[src/rtl/rv_pipe_fifo.sv]
// ---------------------------------------------------------------------------
// rv_pipe_fifo
//   Parametrised ready/valid buffer stage. It decouples a producer from a
//   consumer with a DEPTH-entry circular buffer. The minimum latency is one
//   cycle, and there is no same-cycle bypass when the buffer is empty.
//
// Parameters
//   DATA_W          payload width in bits
//   DEPTH           number of storage entries (>= 1, any value)
//   PASSTHRU_READY  1: in_ready = !flush && (!full || out_ready)
//                   0: in_ready = !flush && !full (no comb path from out_ready)
//   AF_THRESH       almost_full asserts when count >= AF_THRESH (1..DEPTH)
//
// Ports
//   clk          clock, rising edge
//   rst_n        asynchronous active-low reset; clears pointers, count, storage
//   flush        synchronous discard of all stored entries
//   in_valid     producer has data
//   in_data      producer payload
//   in_ready     block accepts in_data this cycle
//   out_valid    head entry is valid
//   out_data     head-of-queue payload, read directly from storage
//   out_ready    consumer accepts out_data this cycle
//   count        current occupancy
//   almost_full  count >= AF_THRESH
// ---------------------------------------------------------------------------
module rv_pipe_fifo #(
    parameter int DATA_W         = 32,
    parameter int DEPTH          = 4,
    parameter int PASSTHRU_READY = 1,
    parameter int AF_THRESH      = DEPTH - 1
) (
    input  logic                       clk,
    input  logic                       rst_n,
    input  logic                       flush,
    input  logic                       in_valid,
    input  logic [DATA_W-1:0]          in_data,
    output logic                       in_ready,
    output logic                       out_valid,
    output logic [DATA_W-1:0]          out_data,
    input  logic                       out_ready,
    output logic [$clog2(DEPTH+1)-1:0] count,
    output logic                       almost_full
);

    localparam int CNT_W = $clog2(DEPTH + 1);
    localparam int PTR_W = (DEPTH > 1) ? $clog2(DEPTH) : 1;

    localparam logic [CNT_W-1:0] FULL_CNT = CNT_W'(DEPTH);
    localparam logic [CNT_W-1:0] AF_CNT   = CNT_W'(AF_THRESH);
    localparam logic [PTR_W-1:0] LAST_PTR = PTR_W'(DEPTH - 1);

    logic [DATA_W-1:0] r_mem [DEPTH];
    logic [PTR_W-1:0]  r_wr_ptr;
    logic [PTR_W-1:0]  r_rd_ptr;
    logic [CNT_W-1:0]  r_count;

    logic w_full;
    logic w_empty;
    logic w_push;
    logic w_pop;

    // DEPTH need not be a power of two, so wrap explicitly rather than
    // relying on pointer overflow.
    function automatic logic [PTR_W-1:0] next_ptr(input logic [PTR_W-1:0] p);
        return (p == LAST_PTR) ? '0 : p + PTR_W'(1);
    endfunction

    assign w_full  = (r_count == FULL_CNT);
    assign w_empty = (r_count == '0);

    // Flush forces both handshakes low, so flush always takes priority
    // over any transfer in the same cycle.
    generate
        if (PASSTHRU_READY != 0) begin : g_ready_pass
            assign in_ready = !flush && (!w_full || out_ready);
        end else begin : g_ready_reg
            assign in_ready = !flush && !w_full;
        end
    endgenerate

    assign out_valid   = !w_empty && !flush;
    assign out_data    = r_mem[r_rd_ptr];
    assign count       = r_count;
    assign almost_full = (r_count >= AF_CNT);

    assign w_push = in_valid && in_ready;
    assign w_pop  = out_valid && out_ready;

    // Pointer and occupancy state.
    always_ff @(posedge clk or negedge rst_n) begin
        if (!rst_n) begin
            r_wr_ptr <= '0;
            r_rd_ptr <= '0;
            r_count  <= '0;
        end else if (flush) begin
            r_wr_ptr <= '0;
            r_rd_ptr <= '0;
            r_count  <= '0;
        end else begin
            if (w_push) begin
                r_wr_ptr <= next_ptr(r_wr_ptr);
            end
            if (w_pop) begin
                r_rd_ptr <= next_ptr(r_rd_ptr);
            end
            // A simultaneous push and pop leaves the count unchanged,
            // including at full when the pass-through ready mode is used.
            case ({w_push, w_pop})
                2'b10:   r_count <= r_count + CNT_W'(1);
                2'b01:   r_count <= r_count - CNT_W'(1);
                default: r_count <= r_count;
            endcase
        end
    end

    // Storage is cleared on reset so out_data reads 0 until the first write.
    always_ff @(posedge clk or negedge rst_n) begin
        if (!rst_n) begin
            for (int i = 0; i < DEPTH; i++) begin
                r_mem[i] <= '0;
            end
        end else if (w_push) begin
            r_mem[r_wr_ptr] <= in_data;
        end
    end

endmodule

[config.mk]
export PLATFORM = ihp-sg13g2
export DESIGN_NAME = rv_pipe_fifo
export DESIGN_NICKNAME = d
export VERILOG_FILES = /design/src/rtl/rv_pipe_fifo.sv
export SDC_FILE = /design/constraint.sdc
export NUM_CORES = 1
export LEC_CHECK = 0
export BUFFER_PORTS_ARGS = -buffer_cell sg13g2_buf_2
export CORE_MARGIN = 30
export CORE_UTILIZATION = 52
export DETAILED_ROUTE_END_ITERATION = 12
export GPL_TIMING_DRIVEN = 0
export PLACE_DENSITY = 0.82
export REMOVE_ABC_BUFFERS = 1
export SLEW_MARGIN = 10
export SYNTH_ARGS = -nofsm -noshare
export SYNTH_HDL_FRONTEND = slang
export SYNTH_SLANG_ARGS = --single-unit
[constraint.sdc]
create_clock -name clk -period 1.15 [get_ports clk]
set_clock_uncertainty 0.15 [all_clocks]
set_input_delay 0.23 -clock clk [delete_from_list [all_inputs] [get_ports clk]]
set_output_delay 0.23 -clock clk [all_outputs]
set_load 0.03 [all_outputs]
==> flow_metrics.py, run 1 <==
metrics = {
    "job": {
        "drv_cap": 0,
    },
    "worst_setup_path": {
        "path_buf_inv": 3,
        "critPathSlowestCell": "mux4_1",
        "crit_fanout": 8,
        "path_cells": "buf_8, buf_16, mux4_1, buf_8",
        "worstSetupEndpointType": "output port",
        "crit_type": "reg2out",
        "worst_path_largest_cell_delay_ns": 0.27,
        "cp_top_family": "buffers and inverters",
        "critPathRequiredTime_ns": 0.77,
        "startpoint_type": "register",
        "arrival_ns": 1.19,
        "crit_top_cell": "buf_8",
    },
    "route": {
        "viasPerCell": 6.61,
        "dr_wl_metal4_um": 512,
        "detail-route-antenna-nets": 0,
        "wirelength_metal2_um": 12600,
        "finalWirelength_um": 22300,
        "wl_per_cell_um": 37.3,
        "num_vias": 3947,
        "drc": 0,
        "dr.pass1.iters": 4,
        "drt-initial-drc-count": 233,
        "wl_metal3_um": 9160,
    },
    "cts": {
        "cts_tree": "built",
        "cts_buffer_depth": 3,
        "clock-sinks": 135,
        "clk-insertion-delay-late_ns": 0.36,
        "htreeDepth": 5,
        "cts_root_buf": "buf_8",
        "cts_made_buffers": 49,
        "path_clk_slew_ns": 0.02,
    },
    "synthesis": {
        "yosys.area.top_type": "dfrbpq_1",
        "synthDominantCellAreaShare_pct": 59.8,
        "syn_area_um2": 11100,
        "synth-seq-area-share_pct": 59.8,
        "syn_area_per_cell_um2": 29.9,
        "syn-instance-count": 370,
        "synth_cell_types": 29,
        "ys_top_cells_by_area": "dfrbpq_1, mux2_1, mux4_1",
        "synth-seq-cells": 135,
        "ys.warnings.count": 1,
    },
    "timing": {
        "setup_ws_ns": -0.418,
        "fin_tns_setup_ns": -28.04,
        "worstMarginPinSlew_ns": 0.236,
        "drv_slew": 0,
        "max-slew-margin-rel_pct": 90.6,
        "hold_violations": 0,
        "drv_fanout": 1,
        "hold_ws_ns": 0.0568,
        "fin_crit_sh_pct": 136,
        "fmax_mhz": 638,
        "setup_viol": 165,
        "rsz0062_at_grt": "yes",
        "min_period_ns": 1.57,
    },
    "grt": {
        "grt_first_pass_wirelength_um": 33700,
        "grt_pass1_vias": 4397,
        "grt_use_total_pct": 7.12,
        "antenna_found_initial": 0,
        "grt_overflow_total": 0,
        "grt_max_degree": 17,
    },
    "power": {
        "p_leak_nw": 522,
        "peakVddDrop_mv": 14.0,
        "total_power_w": 0.0167,
        "pwr_density_cell_nw_per_um2": 1080,
    },
    "die": {
        "core-area_um2": 20900,
        "n_tap_cell": 0,
        "rows": 38,
        "ios": 75,
        "start_util_pct": 53.0,
        "die_h_um": 206,
        "die_area_um2": 42400,
        "fp.dieW_um": 206,
    },
    "placement": {
        "globalplace.congestion": 0.520,
        "hpwl_um": 14900,
        "io_buffers": 74,
        "postPlaceCellArea_um2": 11700,
    },
    "finish": {
        "mostFrequentLayoutCells": "dfrbpq_1, mux2_1, buf_8",
        "syn2layout_area_growth_pct": 40.6,
        "drive_above_1_share_pct": 31.5,
        "n_fill_cell": 719,
        "final_common_cell": "dfrbpq_1",
        "antenna_cells": 0,
        "layout.nets": 629,
        "fin_area_um2": 15600,
    },
    "min_path": {
        "min-delay-path-class": "in2reg",
    },
    "run_status": {
        "violations": "max-fanout violations, negative setup slack",
        "status": "finished, violations left",
    },
}
[worst reg2reg max path, delay by kind of cell (launching register included)]
| family | cells | stage delay, ns |
|---|---|---|
| AOI/OAI and AO/OA | 1 | 0.09 |
| buffers and inverters | 4 | 0.42 |
| DFF | 1 | 0.19 |
| muxes | 1 | 0.14 |
| and+or+nand+nor | 2 | 0.22 |
[sequential cells by signal, summed over array words and instances, names as in the netlist]
name and flops:
r_mem 128, r_wr_ptr 2, count 3, r_rd_ptr 2
[cell type report]
class / instances / area, µm² / area share, %
Inverter: 3 / 16.3 / 0.105
Clock inverter: 7 / 38.1 / 0.245
Multi-Input combinational cell: 203 / 3990 / 25.7
Sequential cell: 135 / 6620 / 42.6
Timing Repair Buffer: 200 / 3380 / 21.7
Clock buffer: 49 / 1500 / 9.67
[layer usage]
metal | track usage, % | part of all wire (%)
Metal3 | 10.8 | 41
Metal5 | 0 | 0.11
Metal4 | 0.145 | 2.3
Metal2 | 18.4 | 56
[Yosys cell counts (all sizes together)]
| library cell | number |
|---|---|
| a21o | 1 |
| a21oi | 6 |
| a221oi | 1 |
| and2 | 1 |
| and3 | 1 |
| and4 | 1 |
| buf | 29 |
| dfrbpq | 135 |
| inv | 3 |
| mux2 | 128 |
| mux4 | 32 |
| nand2 | 3 |
| nand2b | 1 |
| nand3 | 3 |
| nand3b | 3 |
| nand4 | 1 |
| nor2 | 8 |
| nor2b | 3 |
| nor3 | 2 |
| nor4 | 2 |
| o21ai | 2 |
| xnor2 | 3 |
| xor2 | 1 |
[power by group]
group          internal (W)  switching, W
Sequential          0.00799      0.000437
Clock               0.00413       0.00171
Combinational       0.00152      0.000954
[worst paths after layout]
check                                     to        start  slack [ns]  depth (start not counted)
worst min register to register     r_mem[33]    r_mem[33]        0.16                          1
max in group asynchronous          r_mem[76]        rst_n        0.09                          5
worst min-delay path             r_rd_ptr[1]    out_ready        0.06                          4
worst max register to register     r_mem[16]     count[2]       -0.19                          8
min in group asynchronous          r_mem[74]        rst_n        0.20                          3
worst max-delay path            out_data[17]  r_rd_ptr[0]       -0.42                          4
[cells by family (layout without fill, tap and decap cells)]
family / count (synthesis) / after routing / synth area share (%)
muxes: 160 / 160 / 32.0
and+or+nand+nor: 29 / 29 / 2.49
buffers and inverters: 32 / 259 / 4.25
AOI/OAI and AO/OA: 10 / 10 / 0.951
DFF: 135 / 135 / 59.8
xor gates and xnor gates: 4 / 4 / 0.525
[what timing repair did]
item	4_1_cts	5_1_grt
hold buffers	33	0
endpoints found under the setup margin	167	166
setup buffers	31	11
resized for setup	166	20
gates cloned	0	0
pin swaps	6	3
endpoints found under the hold margin	129	0
[through the flow]
step	setup slack, ns	utilization [%]	instances
6_report	-0.418	74.5	597
5_1_grt	-0.474	74.5	597
4_1_cts	-0.428	73.0	589
3_5_place_dp	-0.796	56.0	473
3_3_place_gp	-2.39	54.0	415
2_1_floorplan	-1.37	-	341
Note: power is estimated with default switching activity, not from simulation.
==> run 2, diff against run 1 <==
--- a/config.mk
+++ b/config.mk
@@ -5,9 +5,10 @@
 export SDC_FILE = /design/constraint.sdc
 export NUM_CORES = 1
 export LEC_CHECK = 0
-export BUFFER_PORTS_ARGS = -buffer_cell sg13g2_buf_2
+export BUFFER_PORTS_ARGS = -buffer_cell sg13g2_buf_1
 export CORE_MARGIN = 30
 export CORE_UTILIZATION = 52
+export CTS_CLUSTER_SIZE = 6
 export DETAILED_ROUTE_END_ITERATION = 12
 export GPL_TIMING_DRIVEN = 0
 export PLACE_DENSITY = 0.82
==> run 2 against run 1 <==
  * The flow still finishes with violations (max-fanout violations, negative setup slack)
  * Sequential share of layout area decreased by 0.67 points
  * Sequential power about the same
  * Non-clock buffer count increased by 6
  * Cell area up 1.6%
  * Via count rose by 1.4%
  * Worst hold slack gained 0.055 ns
  * Register-to-register slack hardly changed
  * Utilization up 1.2 points
  * Largest power group unchanged
  * Highest routed layer unchanged
==> flow_metrics.py, run 2 (synthesis results as in run 1) <==
metrics = {
    "finish": {
        "multi_input_area_um2": 4000,
        "antenna_cells": 0,
        "syn2layout_area_growth_pct": 42.9,
        "mostFrequentLayoutCells": "dfrbpq_1, mux2_1, buf_1",
        "seq_area_um2": 6620,
        "n_fill_cell": 704,
        "fin_cells": 603,
        "final_common_cell": "dfrbpq_1",
        "largest-register": "r_mem",
        "layout.nets": 635,
        "drive_above_1_share_pct": 26.5,
        "largest_reg_flops": 128,
        "fin_area_um2": 15800,
    },
    "cts": {
        "clock-sinks": 135,
        "htreeDepth": 5,
        "clk-insertion-delay-late_ns": 0.37,
        "cts_root_buf": "buf_8",
        "cts_buffer_depth": 3,
        "cts_made_buffers": 49,
        "cts_tree": "built",
        "path_clk_slew_ns": 0.03,
    },
    "grt": {
        "grt_overflow_total": 0,
        "grt_max_degree": 17,
        "grt_first_pass_wirelength_um": 33300,
        "antenna_found_initial": 0,
        "grt_use_total_pct": 7.06,
        "grt_pass1_vias": 4443,
    },
    "worst_setup_path": {
        "regToRegStartpoint": "count[1]",
        "cp_top_family": "buffers and inverters",
        "path_buf_inv": 3,
        "worstSetupStartpoint": "r_rd_ptr[0]",
        "crit_type": "reg2out",
        "worstSetupEndpointType": "output port",
        "cp-endpoint": "out_data[12]",
        "arrival_ns": 1.12,
        "crit_top_cell": "buf_8",
        "critPathRequiredTime_ns": 0.77,
        "r2r_end": "r_mem[18]",
        "crit_fanout": 7,
        "timing.critical_path.depth": 4,
        "worst_path_largest_cell_delay_ns": 0.27,
        "critPathSlowestCell": "mux4_1",
        "rr_worst_depth": 9,
        "rrSetupSlack_ns": -0.20,
        "path_cells": "buf_8, buf_16, mux4_1, buf_8",
        "startpoint_type": "register",
    },
    "timing": {
        "fin_crit_sh_pct": 130,
        "setup_viol": 165,
        "drv_slew": 0,
        "min_period_ns": 1.50,
        "fmax_mhz": 669,
        "max-slew-margin-rel_pct": 89.9,
        "rsz0062_at_grt": "yes",
        "worstMarginPinSlew_ns": 0.252,
        "setup_ws_ns": -0.346,
        "hold_violations": 0,
        "drv_fanout": 1,
    },
    "route": {
        "num_vias": 4003,
        "dr.pass1.iters": 4,
        "drt-initial-drc-count": 284,
        "viasPerCell": 6.64,
        "finalWirelength_um": 22800,
        "detail-route-antenna-nets": 0,
        "wl_per_cell_um": 37.9,
        "drc": 0,
    },
    "power": {
        "pwr_density_cell_nw_per_um2": 1060,
        "peakVddDrop_mv": 9.93,
        "p_leak_nw": 513,
        "total_power_w": 0.0168,
    },
    "job": {
        "drv_cap": 0,
    },
    "die": {
        "ios": 75,
        "rows": 38,
        "n_tap_cell": 0,
        "die_h_um": 206,
        "core-area_um2": 20900,
        "die_area_um2": 42400,
        "fp.dieW_um": 206,
        "start_util_pct": 53.0,
    },
    "min_path": {
        "min-delay-path-class": "in2reg",
    },
    "placement": {
        "dp.cells": 473,
        "place_ws_ns": -0.865,
        "hpwl_um": 14700,
        "postPlaceCellArea_um2": 11600,
        "io_buffers": 74,
        "globalplace.congestion": 0.519,
    },
    "run_status": {
        "status": "finished, violations left",
        "violations": "max-fanout violations, negative setup slack",
    },
}
run 2: timing repair:
action                     in CTS  in global routing
pin swaps                       6                  2
hold endpoints to repair      130                  0
hold buffers                   33                  0
setup endpoints to repair     168                190
setup buffers                  33                 26
gates resized for setup       195                 58
run 2: area by class of cell:
| class | count | share of cell area [%] |
|---|---|---|
| inverters | 3 | 0.103 |
| flip-flops and latches | 135 | 41.9 |
| multi-input cells | 203 | 25.3 |
| clock buffers | 49 | 9.51 |
| repair buffers | 206 | 22.9 |
| clock inverters | 7 | 0.241 |
run 2: how the worst min path moves through the flow:
stage / cells past startpoint / slack (ns) / from / end
6_report: 4 / 0.11 / in_valid / count[1]
3_5_place_dp: 1 / 0.16 / r_mem[123] / r_mem[123]
5_1_grt: 4 / 0.11 / in_valid / count[1]
3_3_place_gp: 1 / 0.16 / r_mem[73] / r_mem[73]
4_1_cts: 4 / 0.05 / out_ready / r_rd_ptr[1]
2_1_floorplan: 1 / 0.13 / flush / count[0]
run 2: routing by layer:
metal   global-route usage (%)  wire, µm  vias up
Metal5                       0         3        -
Metal4                  0.0831       284        2
Metal3                    11.3      9670       62
Metal2                    17.6     12900     1943
Metal1                       -         -     1996
run 2: tightest hold or removal path: stages:
cell and delay, ns:
buf_1 0.12, nor2b_1 0.07, a221oi_1 0.12, nor4_1 0.06
run 2: power by group:
| part | total, W | internal [W] | switching [W] |
|---|---|---|---|
| Sequential | 0.00844 | 0.00799 | 0.000445 |
| Combinational | 0.00247 | 0.00152 | 0.000955 |
| Clock | 0.00590 | 0.00414 | 0.00176 |
run 2: per-stage QoR:
step	TNS (ns)	util [%]	hold WS, ns
6_report	-26.38	75.7	0.112
5_1_grt	-33.25	75.7	0.110
4_1_cts	-20.54	73.0	0.0534
3_5_place_dp	-101.29	55.4	0.159
3_3_place_gp	-628.46	53.4	0.159
2_1_floorplan	-169.64	-	0.133
==> run 3, diff against run 2 <==
--- a/config.mk
+++ b/config.mk
@@ -6,13 +6,13 @@
 export NUM_CORES = 1
 export LEC_CHECK = 0
 export BUFFER_PORTS_ARGS = -buffer_cell sg13g2_buf_1
-export CORE_MARGIN = 30
 export CORE_UTILIZATION = 52
 export CTS_CLUSTER_SIZE = 6
 export DETAILED_ROUTE_END_ITERATION = 12
 export GPL_TIMING_DRIVEN = 0
 export PLACE_DENSITY = 0.82
 export REMOVE_ABC_BUFFERS = 1
+export SETUP_SLACK_MARGIN = 0.2
 export SLEW_MARGIN = 10
 export SYNTH_ARGS = -nofsm -noshare
 export SYNTH_HDL_FRONTEND = slang
==> run 3 against run 2 <==
  * The flow still finishes with violations (max-fanout violations, negative setup slack)
  * Combinational power grew 3%
  * Power grew 0.53%
  * Clock power is essentially flat
  * Cell count grew 2.3%
  * Via count grew 3.2%
  * Fmax shrank 0.62%
  * Critical path depth is the same
  * Largest power group unchanged
==> flow_metrics.py, run 3 (synthesis results as in run 1) <==
metrics = {
    "run_status": {
        "status": "finished, violations left",
        "violations": "max-fanout violations, negative setup slack",
    },
    "min_path": {
        "hold_depth": 3,
        "min-delay-start": "flush",
        "min-delay-path-class": "in2reg",
        "min_to": "count[0]",
    },
    "timing": {
        "max-slew-margin-rel_pct": 89.9,
        "rsz0062_at_grt": "yes",
        "worstMarginPinSlew_ns": 0.253,
        "hold_ws_ns": 0.0819,
        "drv_slew": 0,
        "setup_viol": 166,
        "drv_fanout": 1,
        "fin_crit_sh_pct": 131,
        "fmax_mhz": 664,
        "min_period_ns": 1.51,
        "setup_ws_ns": -0.355,
        "hold_violations": 0,
    },
    "route": {
        "wl_metal3_um": 9780,
        "drt-initial-drc-count": 197,
        "drc": 0,
        "wirelength_metal2_um": 13200,
        "wl_per_cell_um": 38.9,
        "highest_layer": "Metal4",
        "finalWirelength_um": 24000,
        "num_vias": 4131,
        "detail-route-antenna-nets": 0,
        "dr_wl_metal4_um": 978,
        "dr.pass1.iters": 4,
        "viasPerCell": 6.70,
    },
    "finish": {
        "final_common_cell": "dfrbpq_1",
        "layout.nets": 649,
        "fin_util_pct": 77.3,
        "antenna_cells": 0,
        "syn2layout_area_growth_pct": 45.9,
        "drive_above_1_share_pct": 31.1,
        "largest_reg_flops": 128,
        "largest-register": "r_mem",
        "fin_cells": 617,
        "n_fill_cell": 661,
        "mostFrequentLayoutCells": "dfrbpq_1, mux2_1, buf_8",
    },
    "cts": {
        "path_clk_slew_ns": 0.03,
        "cts_buffer_depth": 3,
        "cts_made_buffers": 49,
        "clk-insertion-delay-late_ns": 0.36,
        "cts_root_buf": "buf_8",
        "clock-sinks": 135,
        "htreeDepth": 5,
        "cts_tree": "built",
    },
    "worst_setup_path": {
        "worstSetupEndpointType": "output port",
        "path_cells": "buf_8, buf_8, mux4_1, buf_8",
        "r2r_end": "r_mem[126]",
        "worst_path_largest_cell_delay_ns": 0.26,
        "regToRegStartpoint": "count[1]",
        "crit_type": "reg2out",
        "startpoint_type": "register",
        "rrSetupSlack_ns": -0.27,
        "rr_worst_depth": 9,
        "critPathRequiredTime_ns": 0.77,
        "crit_fanout": 4,
        "critPathSlowestCell": "mux4_1",
        "arrival_ns": 1.13,
        "crit_top_cell": "buf_8",
    },
    "die": {
        "rows": 38,
        "die_area_um2": 32700,
        "core-area_um2": 20900,
        "start_util_pct": 53.0,
        "fp.dieW_um": 181,
        "ios": 75,
        "die_h_um": 181,
        "n_tap_cell": 0,
    },
    "job": {
        "drv_cap": 0,
    },
    "grt": {
        "grt_first_pass_wirelength_um": 34800,
        "antenna_found_initial": 0,
        "grt_use_total_pct": 9.34,
        "grt_overflow_total": 0,
        "grt_max_degree": 17,
        "grt_pass1_vias": 4521,
    },
    "power": {
        "peakVddDrop_mv": 15.6,
        "p_leak_nw": 505,
        "total_power_w": 0.0169,
        "pwr_density_cell_nw_per_um2": 1050,
    },
    "placement": {
        "dp.cells": 472,
        "io_buffers": 74,
        "hpwl_um": 13900,
        "globalplace.congestion": 0.503,
        "place_ws_ns": -0.838,
    },
}
[run 3: cell type report]
cell class | count | area [µm²] | share of cell area (%)
clock buffer | 49 | 1500 | 9.32
multi-input combinational | 203 | 4020 | 24.9
sequential | 135 | 6620 | 41.0
clock inverter | 7 | 38.1 | 0.236
inverter | 3 | 21.8 | 0.135
timing repair buffer | 220 | 3940 | 24.4
[run 3: report_power, final]
| part | switching (W) | internal, W |
|---|---|---|
| combinational | 0.000977 | 0.00157 |
| sequential | 0.000462 | 0.00799 |
| clock | 0.00177 | 0.00413 |
[run 3: per-layer routing]
layer / vias up / global-route usage [%]
Metal1: 2015 / -
Metal4: 0 / 0.301
Metal3: 98 / 14.2
Metal2: 2018 / 24.0
Metal5: - / 0
[run 3: critical path: cells and delay by family, from the launching register on]
kind	cells	cell delay, ns
buffers and inverters	3	0.29
DFF	1	0.22
muxes	1	0.26
[run 3: how the worst max path moves through the flow]
stage / from / end / slack, ns
2_1_floorplan: count[1] / r_mem[0] / -1.37
3_3_place_gp: rst_n / r_mem[30] / -2.46
3_5_place_dp: flush / r_mem[38] / -0.84
4_1_cts: r_rd_ptr[0] / out_data[31] / -0.36
5_1_grt: r_rd_ptr[0] / out_data[31] / -0.43
6_report: r_rd_ptr[0] / out_data[8] / -0.36
[run 3: stage by stage]
stage	cell area [µm²]	setup TNS (ns)
2_1_floorplan	10600	-169.64
3_3_place_gp	11100	-625.54
3_5_place_dp	11600	-93.78
4_1_cts	15400	-25.77
5_1_grt	16100	-52.48
6_report	16100	-41.87
[run 3: what timing repair did]
| action | in CTS | in global routing |
|---|---|---|
| hold buffers | 33 | 0 |
| pin swaps | 7 | 3 |
| gates resized for setup | 230 | 68 |
| endpoints found under the setup margin | 213 | 236 |
| setup buffers | 34 | 22 |
| endpoints found under the hold margin | 130 | 0 |
